<file path="config.mk">
export PLATFORM = asap7
export DESIGN_NAME = cid8b_pipe
export DESIGN_NICKNAME = d
export VERILOG_FILES = /design/src/rtl/cid8b_pipe.sv
export SDC_FILE = /design/constraint.sdc
export NUM_CORES = 1
export LEC_CHECK = 0
export ABC_AREA = 1
export BUFFER_PORTS_ARGS = -buffer_cell BUFx4_ASAP7_75t_R
export CORE_AREA = 1 1 6.9 7.1
export CORNER = BC
export CTS_CLUSTER_DIAMETER = 50
export DETAILED_ROUTE_END_ITERATION = 8
export DIE_AREA = 0 0 7.9 8.1
export GPL_TIMING_DRIVEN = 0
export PLACE_DENSITY_LB_ADDON = 0.1
export SYNTH_ARGS = -nofsm -noshare
export SYNTH_HDL_FRONTEND = slang
export SYNTH_SLANG_ARGS = --single-unit
</file>
<file path="constraint.sdc">
# times in ps, capacitances in fF
create_clock -name clk -period 200 [get_ports clk]
set_input_delay 0 -clock clk [delete_from_list [all_inputs] [get_ports clk]]
set_output_delay 0 -clock clk [all_outputs]
set_load 5 [all_outputs]
</file>
<file path="src/rtl/cid8b_pipe.sv">
// cid8b_pipe: two-stage pipelined 8-bit subtractor with borrow-in and a
// valid/ready handshake on both sides.
//
// Stage 1 splits the subtraction into nibbles. The low nibble takes the
// borrow-in. The high nibble is computed with zero borrow-in, so neither
// nibble waits on the other. Stage 2 applies the low-nibble borrow to the
// high nibble with a decrementer and forms the final flags.
//
// Ports
//   clk        clock, all state changes on the rising edge
//   rst        synchronous active-high reset; discards in-flight beats
//   inA        minuend (unsigned or two's complement)
//   inB        subtrahend
//   bin        borrow-in
//   in_valid   operand beat offered
//   in_ready   block accepts a beat this cycle (combinational from out_ready)
//   diff       (inA - inB - bin) mod 256
//   bout       unsigned borrow-out: 1 iff inA < inB + bin
//   ovf        two's-complement overflow of the subtraction
//   out_valid  result beat presented
//   out_ready  consumer accepts the result this cycle
module cid8b_pipe (
   input  logic       clk,
   input  logic       rst,
   input  logic [7:0] inA,
   input  logic [7:0] inB,
   input  logic       bin,
   input  logic       in_valid,
   output logic       in_ready,
   output logic [7:0] diff,
   output logic       bout,
   output logic       ovf,
   output logic       out_valid,
   input  logic       out_ready
);

   // stage valid flags
   logic       s1_v_q, s1_v_d;
   logic       s2_v_q, s2_v_d;

   // stage 1 registers: nibble differences, their borrows, operand signs
   logic [3:0] lo_q, lo_d;
   logic       b4_q, b4_d;
   logic [3:0] hi_q, hi_d;
   logic       bh_q, bh_d;
   logic       sa_q, sa_d;
   logic       sb_q, sb_d;

   // stage 2 (output) registers
   logic [7:0] diff_q, diff_d;
   logic       bout_q, bout_d;
   logic       ovf_q, ovf_d;

   logic       accept;
   logic       s1_adv;
   logic       s2_drain;
   logic [4:0] lo_full;
   logic [4:0] hi_full;
   logic [4:0] dec_full;

   // handshake
   always_comb begin
      s2_drain = s2_v_q & out_ready;
      // s1 may move forward when s2 is empty or is being emptied right now
      s1_adv   = s1_v_q & (~s2_v_q | out_ready);
      in_ready = ~s1_v_q | s1_adv;
      accept   = in_valid & in_ready;
      s1_v_d   = accept | (s1_v_q & ~s1_adv);
      s2_v_d   = s1_adv | (s2_v_q & ~s2_drain);
   end

   // ---- stage 1: nibble differences ----
   // 5-bit results: bit 4 is the nibble borrow (the value went negative)
   always_comb begin
      lo_full = {1'b0, inA[3:0]} - {1'b0, inB[3:0]} - {4'b0000, bin};
      hi_full = {1'b0, inA[7:4]} - {1'b0, inB[7:4]};
      lo_d = lo_q;
      b4_d = b4_q;
      hi_d = hi_q;
      bh_d = bh_q;
      sa_d = sa_q;
      sb_d = sb_q;
      if (accept) begin
         lo_d = lo_full[3:0];
         b4_d = lo_full[4];
         hi_d = hi_full[3:0];
         bh_d = hi_full[4];
         sa_d = inA[7];
         sb_d = inB[7];
      end
   end

   // ---- stage 2: apply low-nibble borrow to high nibble ----
   // The decrement can only wrap when the high difference is 0, in which case
   // the high nibble itself did not borrow, so bh and the wrap never both set.
   always_comb begin
      dec_full = {1'b0, hi_q} - {4'b0000, b4_q};
      diff_d   = diff_q;
      bout_d   = bout_q;
      ovf_d    = ovf_q;
      if (s1_adv) begin
         diff_d = {dec_full[3:0], lo_q};
         bout_d = bh_q | dec_full[4];
         // operand signs differ and result sign differs from the minuend
         ovf_d  = (sa_q ^ sb_q) & (dec_full[3] ^ sa_q);
      end
   end

   always_ff @(posedge clk) begin
      if (rst) begin
         s1_v_q <= 1'b0;
         s2_v_q <= 1'b0;
         lo_q   <= 4'h0;
         b4_q   <= 1'b0;
         hi_q   <= 4'h0;
         bh_q   <= 1'b0;
         sa_q   <= 1'b0;
         sb_q   <= 1'b0;
         diff_q <= 8'h00;
         bout_q <= 1'b0;
         ovf_q  <= 1'b0;
      end else begin
         s1_v_q <= s1_v_d;
         s2_v_q <= s2_v_d;
         lo_q   <= lo_d;
         b4_q   <= b4_d;
         hi_q   <= hi_d;
         bh_q   <= bh_d;
         sa_q   <= sa_d;
         sb_q   <= sb_d;
         diff_q <= diff_d;
         bout_q <= bout_d;
         ovf_q  <= ovf_d;
      end
   end

   assign diff      = diff_q;
   assign bout      = bout_q;
   assign ovf       = ovf_q;
   assign out_valid = s2_v_q;

endmodule

</file>
== Word level (Yosys, flattened, before mapping) ==
Index checks and enable logic that the tools add are counted.

* Register bits after elaboration: 24
* Input bits: 21
* Output and inout port bits: 12
* Logic and storage cells: 32

* Add/sub/neg operators: 4
* Bitwise operators: 17

{| class="wikitable"
|+ Operators with widths
! operator !! number
|-
| 4-bit by 4-bit subtractor with 5-bit output || 2
|-
| 1-bit AND || 6
|-
| 1-bit OR || 5
|-
| 4-bit by 1-bit subtractor with 5-bit output || 1
|-
| 5-bit by 1-bit subtractor with 5-bit output || 1
|-
| 1-bit inverter || 4
|-
| 1-bit bitwise XOR || 2
|}

== Longest topological paths before layout ==
Gate-level depths: netlist of run 1.

* Depth after elaboration: 6
* Gate-level depth with buffers: 8
* Mapped depth without buffers: 8

== Worst setup path before layout of run 1 ==
No wires, ideal clock.

* Kind: register to register
* Start point: register s2_v_q, in the netlist out_valid
* End point: register b4_q
* Library setup time: 15.0 ps
* Arrival time: 138.1 ps
* Data required time: 185.0 ps
* Setup slack: 46.9 ps
* Stages on the path, launching flop included: 7
* Path buffers: 0
* Period minus slack after synthesis: 153.1 ps
* Path through: DFFHQNx1 > NOR2x2 > INVx2 > OAI21x1 > INVx2 > OA21x2 > OA21x2

* Longest elaborated chain between the ends: 5

{| class="wikitable"
|+ RTL lines
! element !! RTL line !! RTL
|-
| from (decl) || 39 || <nowiki>logic s2_v_q, s2_v_d;</nowiki>
|-
| from (signal assigned) || 124 || <nowiki>s2_v_q <= s2_v_d;</nowiki>
|-
| 1-bit inverter || 65 || <nowiki>s1_adv = s1_v_q & (~s2_v_q | out_ready);</nowiki>
|-
| 1-bit OR || 65 ||
|-
| 1-bit AND || 65 ||
|-
| 1-bit OR || 66 || <nowiki>in_ready = ~s1_v_q | s1_adv;</nowiki>
|-
| 1-bit AND || 67 || <nowiki>accept = in_valid & in_ready;</nowiki>
|-
| to (signal assigned) || 114 || <nowiki>b4_q <= 1'b0;</nowiki>
|-
| to (signal assigned) || 126 || <nowiki>b4_q <= b4_d;</nowiki>
|-
| to (decl) || 43 || <nowiki>logic b4_q, b4_d;</nowiki>
|}

Every way passes these cells.
A chain may end at the register's enable or synchronous reset.

== Worst setup path in the final report of run 1 ==
Ends and elaborated chain as after synthesis.

==> flow_summary.ini, run 1 <==
[final_layout]
diodes = 0
largest_register_ffs = 8
drive_gt1_frac = 0.479
area_growth_pct = 32.7
nNetsFinal = 215

[power_and_ir_drop]
power_density_nw_per_um2 = 17900
leakagePower_nw = 13.9
ir_worst_vdd_mv = 9.88

[synth]
synth_top_area_share = 0.395
ys_seq_area_frac = 0.395
synth_fp_nets = 165
netlist_area_sq_um = 17.7
synth_cells = 139
syn-mean-instance-area_sq_um = 0.127
async_reset_ff_frac = 0
yosys.area.top_type = DFFHQNx1
synth-warning-count = 1
yosys.cell_count.top_type = INVx1
yosys-top-cells-area = DFFHQNx1 40%, OA21x2 11%, INVx1 8.1%, AOI21x1 6.6%, FAx1 5.8%
synthTopCellsByCount = 33 x INVx1, 24 x DFFHQNx1, 19 x OA21x2
ys_seq_elements = 24
yosysUniqueCellTypes = 21
ys.flop_type = DFFHQNx1

[drt]
drt-pass1-iter-count = 2
vias_per_cell = 5.17
wl_per_cell_microns = 1.15
drtIter0Drc = 7
drt_wl_total_microns = 267
route.detailed.drc = 0
num_vias = 1199
ant_nets = 0

[floorplan]
die_width_microns = 7.90
initial_utilization = 0.511
boundaryPins = 33
rows = 22
die_area_sq_um = 64.0
die_y_microns = 8.10
fp.coreArea_sq_um = 34.6

[timing]
min_period_ps = 164
timing.final.ws_setup_ps = 36.5
max_slew_margin = 0.780
fmax_ghz = 6.11
setup_tns_ps = 0
tightest_slew_ps = 70.3
setup_viol = 0
rsz0062_at_grt = no
timing.final.crit_share = 0.818
clock_skew_ps = 2.92
drv_slew = 0
hold_viol = 0

[status]
status = finished clean

[global_routing]
first_global_vias = 1259
grt_max_degree = 15
grt_pass1_wl_microns = 477
grt-ovfl-total = 0
grtUsageTotal = 0.0573

[clock_network]
clkTransAtPathRegs_ps = 30
worstSkewPairLatency_ps = 37
cts.sinks = 24
postCtsSetupBuffers = 0
cts_buffers = 3
clockBufferDepth = 2
cts_tree = built
htreeDepth = 1
cts_root_buffer = BUFx2

[place]
dp_hpwl_microns = 221
gp_congestion = 0.491
io_buffer_count = 32
dp_slack_ps = 36.1

[hold_path]
min_to = out_valid$_SDFF_PP0_
worstHoldPathType = in -> reg
hold_depth = 4
hp-start = out_ready

[critical_path]
timing.rr.end = b4_q$_SDFFE_PP0P_
required_ps = 230
worstSetupStartpointType = register
r2r_slack_ps = 36
ff2ff_path_depth = 6
arrival_ps = 193
cp-end-kind = register
timing.rr.start = out_valid$_SDFF_PP0_
timing_worst_setup_path_type = reg -> reg
cp_max_fo = 8

[run]
maxCapViolCount = 0
-- routing by layer --
metal	up-vias	global-route usage	wire length (microns)
M1	519	-	-
M4	17	0.0350	30
M2	617	0.115	101
M7	-	0	0
M6	0	0	0
M3	46	0.106	118
M5	0	0.0283	17
-- worst max-delay path by stage --
stage | start | end | slack, ps | cells past startpoint
6_report | out_valid$_SDFF_PP0_ | b4_q$_SDFFE_PP0P_ | 36 | 6
5_1_grt | out_valid$_SDFF_PP0_ | b4_q$_SDFFE_PP0P_ | 32 | 6
4_1_cts | out_valid$_SDFF_PP0_ | b4_q$_SDFFE_PP0P_ | 37 | 6
3_5_place_dp | out_valid$_SDFF_PP0_ | b4_q$_SDFFE_PP0P_ | 36 | 6
3_3_place_gp | out_valid$_SDFF_PP0_ | b4_q$_SDFFE_PP0P_ | 39 | 6
2_1_floorplan | out_valid$_SDFF_PP0_ | b4_q$_SDFFE_PP0P_ | 47 | 6
-- per-stage QoR --
step	instance area (sq um)	hold WS [ps]	util	instances	power [W]
final	23.5	1.71	0.678	232	0.000420
after global routing	23.5	0.115	0.678	232	0.000433
after CTS	23.4	0.00509	0.676	231	0.000422
after detailed placement	22.3	23.7	0.643	215	0.000340
after global placement	22.3	23.5	0.643	215	0.000339
after floorplan	17.7	5.14	-	139	0.000306
-- layout make-up --
type | instances | area (sq um)
fillers | 196 | 11.1
multi-input cells | 76 | 8.79
flip-flops and latches | 24 | 7.00
repair buffers | 45 | 4.21
inverters | 35 | 1.56
well taps | 44 | 1.28
plain buffers | 4 | 0.365
clock buffers | 3 | 0.219
clock inverters | 1 | 0.0729
-- critical path: stages, from the launching register on --
cell	delay [ps]
DFFHQNx1	49
NOR2x2	16
INVx2	7
OAI21x1	21
INVx2	25
OA21x2	22
OA21x2	15
-- cell families (layout without fill, tap and decap cells) --
group	count (synthesis)	count (layout)	synth area share
AO/OA/AOI/OAI	46	46	0.272
XOR/XNOR	8	8	0.0724
adder cells (fa/ha/maj)	6	6	0.0650
buffers and inverters	39	88	0.109
flip-flops	24	24	0.395
AND/OR/NAND/NOR	16	16	0.0864
-- cells in the final DEF, fill, tap and decap left out --
| cell type | n |
|---|---|
| INVx1 | 33 |
| BUFx4 | 32 |
| DFFHQNx1 | 24 |
| BUFx2 | 19 |
| OA21x2 | 19 |
| AO21x1 | 11 |
| AOI21x1 | 10 |
| XOR2x2 | 6 |
| NAND2x1 | 6 |
| NOR2x1 | 5 |
| FAx1 | 5 |
| OA211x2 | 4 |
| AND2x2 | 2 |
| INVx2 | 2 |
| XNOR2x2 | 2 |
| NOR2x2 | 1 |
| OAI21x1 | 1 |
| BUFx6f | 1 |
| NAND3x1 | 1 |
| AND3x1 | 1 |
| AOI211x1 | 1 |
| MAJx2 | 1 |
| INVx3 | 1 |
-- what timing repair did --
action,CTS,global route
hold buffers,12,1
gates resized for setup,0,0
hold endpoints to repair,10,1
-- power breakdown --
group	total [W]	internal (W)	switching (W)
Clock	0.0000803	0.0000235	0.0000568
Sequential	0.000209	0.000198	0.0000107
Combinational	0.000131	0.0000726	0.0000584
No activity file was read; power rests on OpenSTA's default activity.
==> run 2: changes to the inputs <==
==> constraint.sdc (replaced) <==
# times in ps, capacitances in fF
create_clock -name clk -period 160 [get_ports clk]
set_input_delay 0 -clock clk [delete_from_list [all_inputs] [get_ports clk]]
set_output_delay 0 -clock clk [all_outputs]
set_load 5 [all_outputs]
==> run 2 against run 1 <==
Compared with the run above:
- final area grew 0.68%
- highest routed layer unchanged
- maximum frequency up 5.5%
- register-to-register slack got worse by 31 ps
==> flow_summary.ini, run 2 (synthesis gave the netlist of run 1 again) <==
[global_routing]
grt_max_degree = 15
first_global_vias = 1264
grtUsageTotal = 0.0574
grt-ovfl-total = 0
grtUsagem2 = 0.116
use_m3 = 0.108
grt_pass1_wl_microns = 480
top_usage_layer = M2
use_m4 = 0.0343

[final_layout]
area_growth_pct = 33.6
n_fill_cell = 194
largest_register_ffs = 8
final_common_cell = INVx1
drive_gt1_frac = 0.481
diodes = 0
final_area_sq_um = 23.7
mostFrequentLayoutCells = 33 x INVx1, 32 x BUFx4, 24 x DFFHQNx1, 19 x OA21x2, 18 x BUFx2
nNetsFinal = 216

[hold_path]
worstHoldPathType = in -> reg
hold_depth = 4
hp-start = inA[3]
min_to = b4_q$_SDFFE_PP0P_

[timing]
timing.final.ws_setup_ps = 4.96
clock_skew_ps = 2.61
min_period_ps = 155
timing.final.crit_share = 0.969
hold_viol = 0
tightest_slew_ps = 70.4
setup_viol = 0
fmax_ghz = 6.45
rsz0062_at_grt = no
holdWs_ps = 0.499
max_slew_margin = 0.780
drv_slew = 0

[clock_network]
cts_tree = built
worstSkewPairLatency_ps = 37
cts_root_buffer = BUFx2
clockBufferDepth = 2
clkTransAtPathRegs_ps = 31
cts_buffers = 3
post_cts_resized = 0
htreeDepth = 1
cts.sinks = 24

[drt]
route.detailed.drc = 0
drt_wl_total_microns = 267
drtIter0Drc = 8
vias_per_cell = 5.11
ant_nets = 0
num_vias = 1191
drt-pass1-iter-count = 3
wl_per_cell_microns = 1.15

[power_and_ir_drop]
leakagePower_nw = 14.1
power_density_nw_per_um2 = 22300
ir_worst_vdd_mv = 12.4

[critical_path]
crit_family = flip-flops
timing_worst_setup_path_type = reg -> reg
r2r_slack_ps = 5
worst_path_max_delay_cell = DFFHQNx1
cp_max_fo = 10
path_cells = NOR2x2 > INVx2 > OAI21x1 > BUFx6f > AO21x1 > AOI21x1
cpPeakStageDelay_ps = 49
cp-end-kind = register
timing.rr.start = out_valid$_SDFF_PP0_
timing.rr.end = lo_q[3]$_SDFFE_PP0P_
crit_buf_inv = 2
worstSetupStartpointType = register
arrival_ps = 184
required_ps = 189
ff2ff_path_depth = 6

[status]
status = finished clean

[place]
dp_slack_ps = -3.88
io_buffer_count = 32
gp_congestion = 0.491
place_area_sq_um = 22.3
dp_hpwl_microns = 221

[run]
maxCapViolCount = 0

[floorplan]
boundaryPins = 33
die_width_microns = 7.90
fp.coreArea_sq_um = 34.6
die_y_microns = 8.10
initial_utilization = 0.511
die_area_sq_um = 64.0
rows = 22
run 2: changes by cell type in the layout (fill, tap and decap cells not counted), sizes merged:
cell  before  now
BUF       52   53
run 2: how the worst max path moves through the flow:
| stage | startpoint | to | slack (ps) | depth (start not counted) |
|---|---|---|---|---|
| detailed placement | out_valid$_SDFF_PP0_ | b4_q$_SDFFE_PP0P_ | -4 | 6 |
| global route | out_valid$_SDFF_PP0_ | lo_q[3]$_SDFFE_PP0P_ | 0.06 | 6 |
| finish | out_valid$_SDFF_PP0_ | lo_q[3]$_SDFFE_PP0P_ | 5 | 6 |
| floorplan | out_valid$_SDFF_PP0_ | b4_q$_SDFFE_PP0P_ | 7 | 6 |
| CTS | out_valid$_SDFF_PP0_ | lo_q[3]$_SDFFE_PP0P_ | 5 | 6 |
| global placement | out_valid$_SDFF_PP0_ | b4_q$_SDFFE_PP0P_ | -1 | 6 |
run 2: power by group:
group	switching [W]	internal (W)	leakage [nW]	total, W
combinational	0.0000733	0.0000923	10.0	0.000166
sequential	0.0000134	0.000248	3.86	0.000261
clock	0.0000718	0.0000294	0.179	0.000101
run 2: through the flow:
stage,TNS [ps],utilization,std cells,power [W]
global route,0,0.683,233,0.000543
finish,0,0.683,233,0.000528
floorplan,0,-,139,0.000382
CTS,0,0.681,232,0.000529
global placement,-1.10,0.643,215,0.000423
detailed placement,-3.88,0.643,215,0.000425
run 2: repair_timing:
| item | in CTS | in global routing |
|---|---|---|
| setup buffers | 1 | 1 |
| setup endpoints to repair | 1 | 3 |
| hold endpoints to repair | 10 | 0 |
| pin swaps | 0 | 1 |
| gates cloned | 0 | 0 |
| hold buffers | 12 | 0 |
run 2: worst reg2reg max path: cells and delay by family (launching register included):
kind / cells / stage delay [ps]
DFF: 1 / 49
and+or+nand+nor: 1 / 16
AOI/OAI and AO/OA: 3 / 49
buffers and inverters: 2 / 33
run 2: metal layers:
| layer | part of all wire | wire (microns) |
|---|---|---|
| M4 | 0.10 | 27 |
| M2 | 0.39 | 105 |
| M5 | 0.064 | 17 |
| M6 | 0 | 0 |
| M7 | 0 | 0 |
| M3 | 0.44 | 117 |
run 2: layout make-up:
class                   instances  area (sq um)  area share
plain buffers                   4         0.365      0.0154
clock buffers                   3         0.219     0.00924
clock inverters                 1        0.0729     0.00308
inverters                      35          1.56      0.0659
multi-input cells              76          8.79       0.372
flip-flops and latches         24          7.00       0.296
well taps                      44          1.28      0.0542
repair buffers                 46          4.37       0.185
==> run 3: changes to the inputs <==
--- a/config.mk
+++ b/config.mk
@@ -14,6 +14,7 @@
 export DIE_AREA = 0 0 7.9 8.1
 export GPL_TIMING_DRIVEN = 0
 export PLACE_DENSITY_LB_ADDON = 0.1
+export REMOVE_ABC_BUFFERS = 1
 export SYNTH_ARGS = -nofsm -noshare
 export SYNTH_HDL_FRONTEND = slang
 export SYNTH_SLANG_ARGS = --single-unit
==> run 3 against run 2 <==
Compared with the run above:
- clock power about the same
- hold slack improved by 0.39 ps
- non-clock buffer count shrank 1
- first-iteration DRC count increased by 100%
- final cell count down 0.43%
- register-to-register slack barely moved
- die area unchanged
- worst setup slack improved by 1.5 ps
- combinational power hardly changed
- total power barely moved
- routed wire length down 1.1%
- global-route usage hardly changed
- critical endpoint is now ovf$_SDFFE_PP0P_
- largest cell class unchanged
==> flow_summary.ini, run 3 (synthesis gave the netlist of run 1 again) <==
[power_and_ir_drop]
p_int_w = 0.000369
p_seq_frac = 0.495
power_density_nw_per_um2 = 22400
clkPwrFrac = 0.192
switching_share = 0.301
comb_power_share = 0.312
ir_worst_vdd_mv = 14.0
leakagePower_nw = 14.1
p_sw_w = 0.000159

[floorplan]
die_area_sq_um = 64.0
fp.coreArea_sq_um = 34.6
initial_utilization = 0.511
die_width_microns = 7.90
boundaryPins = 33
rows = 22
die_y_microns = 8.10

[drt]
vias_per_cell = 5.21
ant_nets = 0
drt_wl_total_microns = 264
num_vias = 1208
wl_per_cell_microns = 1.14
route.detailed.drc = 0
drtIter0Drc = 16
drt-pass1-iter-count = 2

[critical_path]
cp-end-kind = register
startpoint = out_valid$_SDFF_PP0_
arrival_ps = 182
cp_max_fo = 11
timing_worst_setup_path_type = reg -> reg
worstSetupStartpointType = register
required_ps = 188
timing.rr.start = out_valid$_SDFF_PP0_

[final_layout]
largest_register_ffs = 8
fin_util = 0.681
drive_gt1_frac = 0.489
diodes = 0
finalNonFillerCells = 232
nNetsFinal = 215
area_growth_pct = 33.2
mostFrequentLayoutCells = 32 x INVx1, 32 x BUFx4, 24 x DFFHQNx1, 19 x OA21x2, 17 x BUFx2
final_area_sq_um = 23.6

[timing]
drv_slew = 0
holdWs_ps = 0.890
clock_skew_ps = 3.66
fmax_ghz = 6.51
min_period_ps = 154
tightest_slew_ps = 63.4
max_slew_margin = 0.802
timing.final.crit_share = 0.960
rsz0062_at_grt = no
setup_viol = 0
hold_viol = 0

[global_routing]
first_global_vias = 1226
grtUsageTotal = 0.0576
grt_pass1_wl_microns = 478
grt_max_degree = 15
grt-ovfl-total = 0

[clock_network]
cts_buffers = 3
clkTransAtPathRegs_ps = 29
cts_root_buffer = BUFx2
clockBufferDepth = 2
htreeDepth = 1
worstSkewPairLatency_ps = 37
cts_tree = built
cts.sinks = 24

[status]
status = finished clean

[place]
gp_congestion = 0.461
dp_hpwl_microns = 214
dp.cells = 211
io_buffer_count = 32
place_area_sq_um = 21.9

[hold_path]
worstHoldPathType = in -> reg
hp-start = inA[3]

[run]
maxCapViolCount = 0
[run 3: cell types whose count changed in the layout (fill, tap and decap cells not counted)]
| cell | change |
|---|---|
| BUFx2 | -1 |
| BUFx3 | +1 |
| BUFx6f | -1 |
| INVx1 | -1 |
| INVx2 | +1 |
| NOR2x1 | -1 |
| NOR2x2 | +1 |
[run 3: what timing repair did]
action,CTS,global route
resized for setup,2,0
hold endpoints to repair,18,0
hold buffers,14,0
endpoints found under the setup margin,17,0
setup buffers,3,0
[run 3: power by group through the flow]
stage	logic, W	clock network [W]	registers, W
global placement	0.000151	0	0.000269
finish	0.000165	0.000101	0.000261
floorplan	0.000110	0	0.000268
detailed placement	0.000152	0	0.000270
CTS	0.000166	0.000102	0.000262
global route	0.000172	0.000107	0.000263
[run 3: worst paths after layout]
check        cells after the start                   end  slack, ps
max                              5      ovf$_SDFFE_PP0P_          6
min                              4     b4_q$_SDFFE_PP0P_        0.9
max reg2reg                      5      ovf$_SDFFE_PP0P_          6
min reg2reg                      1  diff[0]$_SDFFE_PP0P_         37
[run 3: final cells by class]
class	instances	area (sq um)
well taps	44	1.28
clock buffers	3	0.219
flip-flops and latches	24	7.00
fillers	213	11.0
multi-input cells	76	8.85
inverters	35	1.57
repair buffers	49	4.61
clock inverters	1	0.0729
[run 3: critical path, stage by stage (launching register included)]
cell and delay (ps):
DFFHQNx1 48, NOR2x2 17, NOR2x2 21, INVx2 23, AO21x1 24, AOI21x1 9
[run 3: through the flow]
stage	power [W]	setup slack, ps	TNS (ps)
global placement	0.000420	-25.2	-122
floorplan	0.000378	-11.8	-22.7
finish	0.000528	6.42	0
global route	0.000542	0.927	0
CTS	0.000530	5.95	0
detailed placement	0.000422	-26.4	-136
[run 3: routing by layer]
metal  vias to the layer above  wire, microns  global-route usage
M1                         519              -                   -
M2                         629             98               0.117
M3                          44            127               0.113
M4                          16             22              0.0202
M5                           0             15              0.0330
M6                           0              0                   0
M7                           -              0                   0
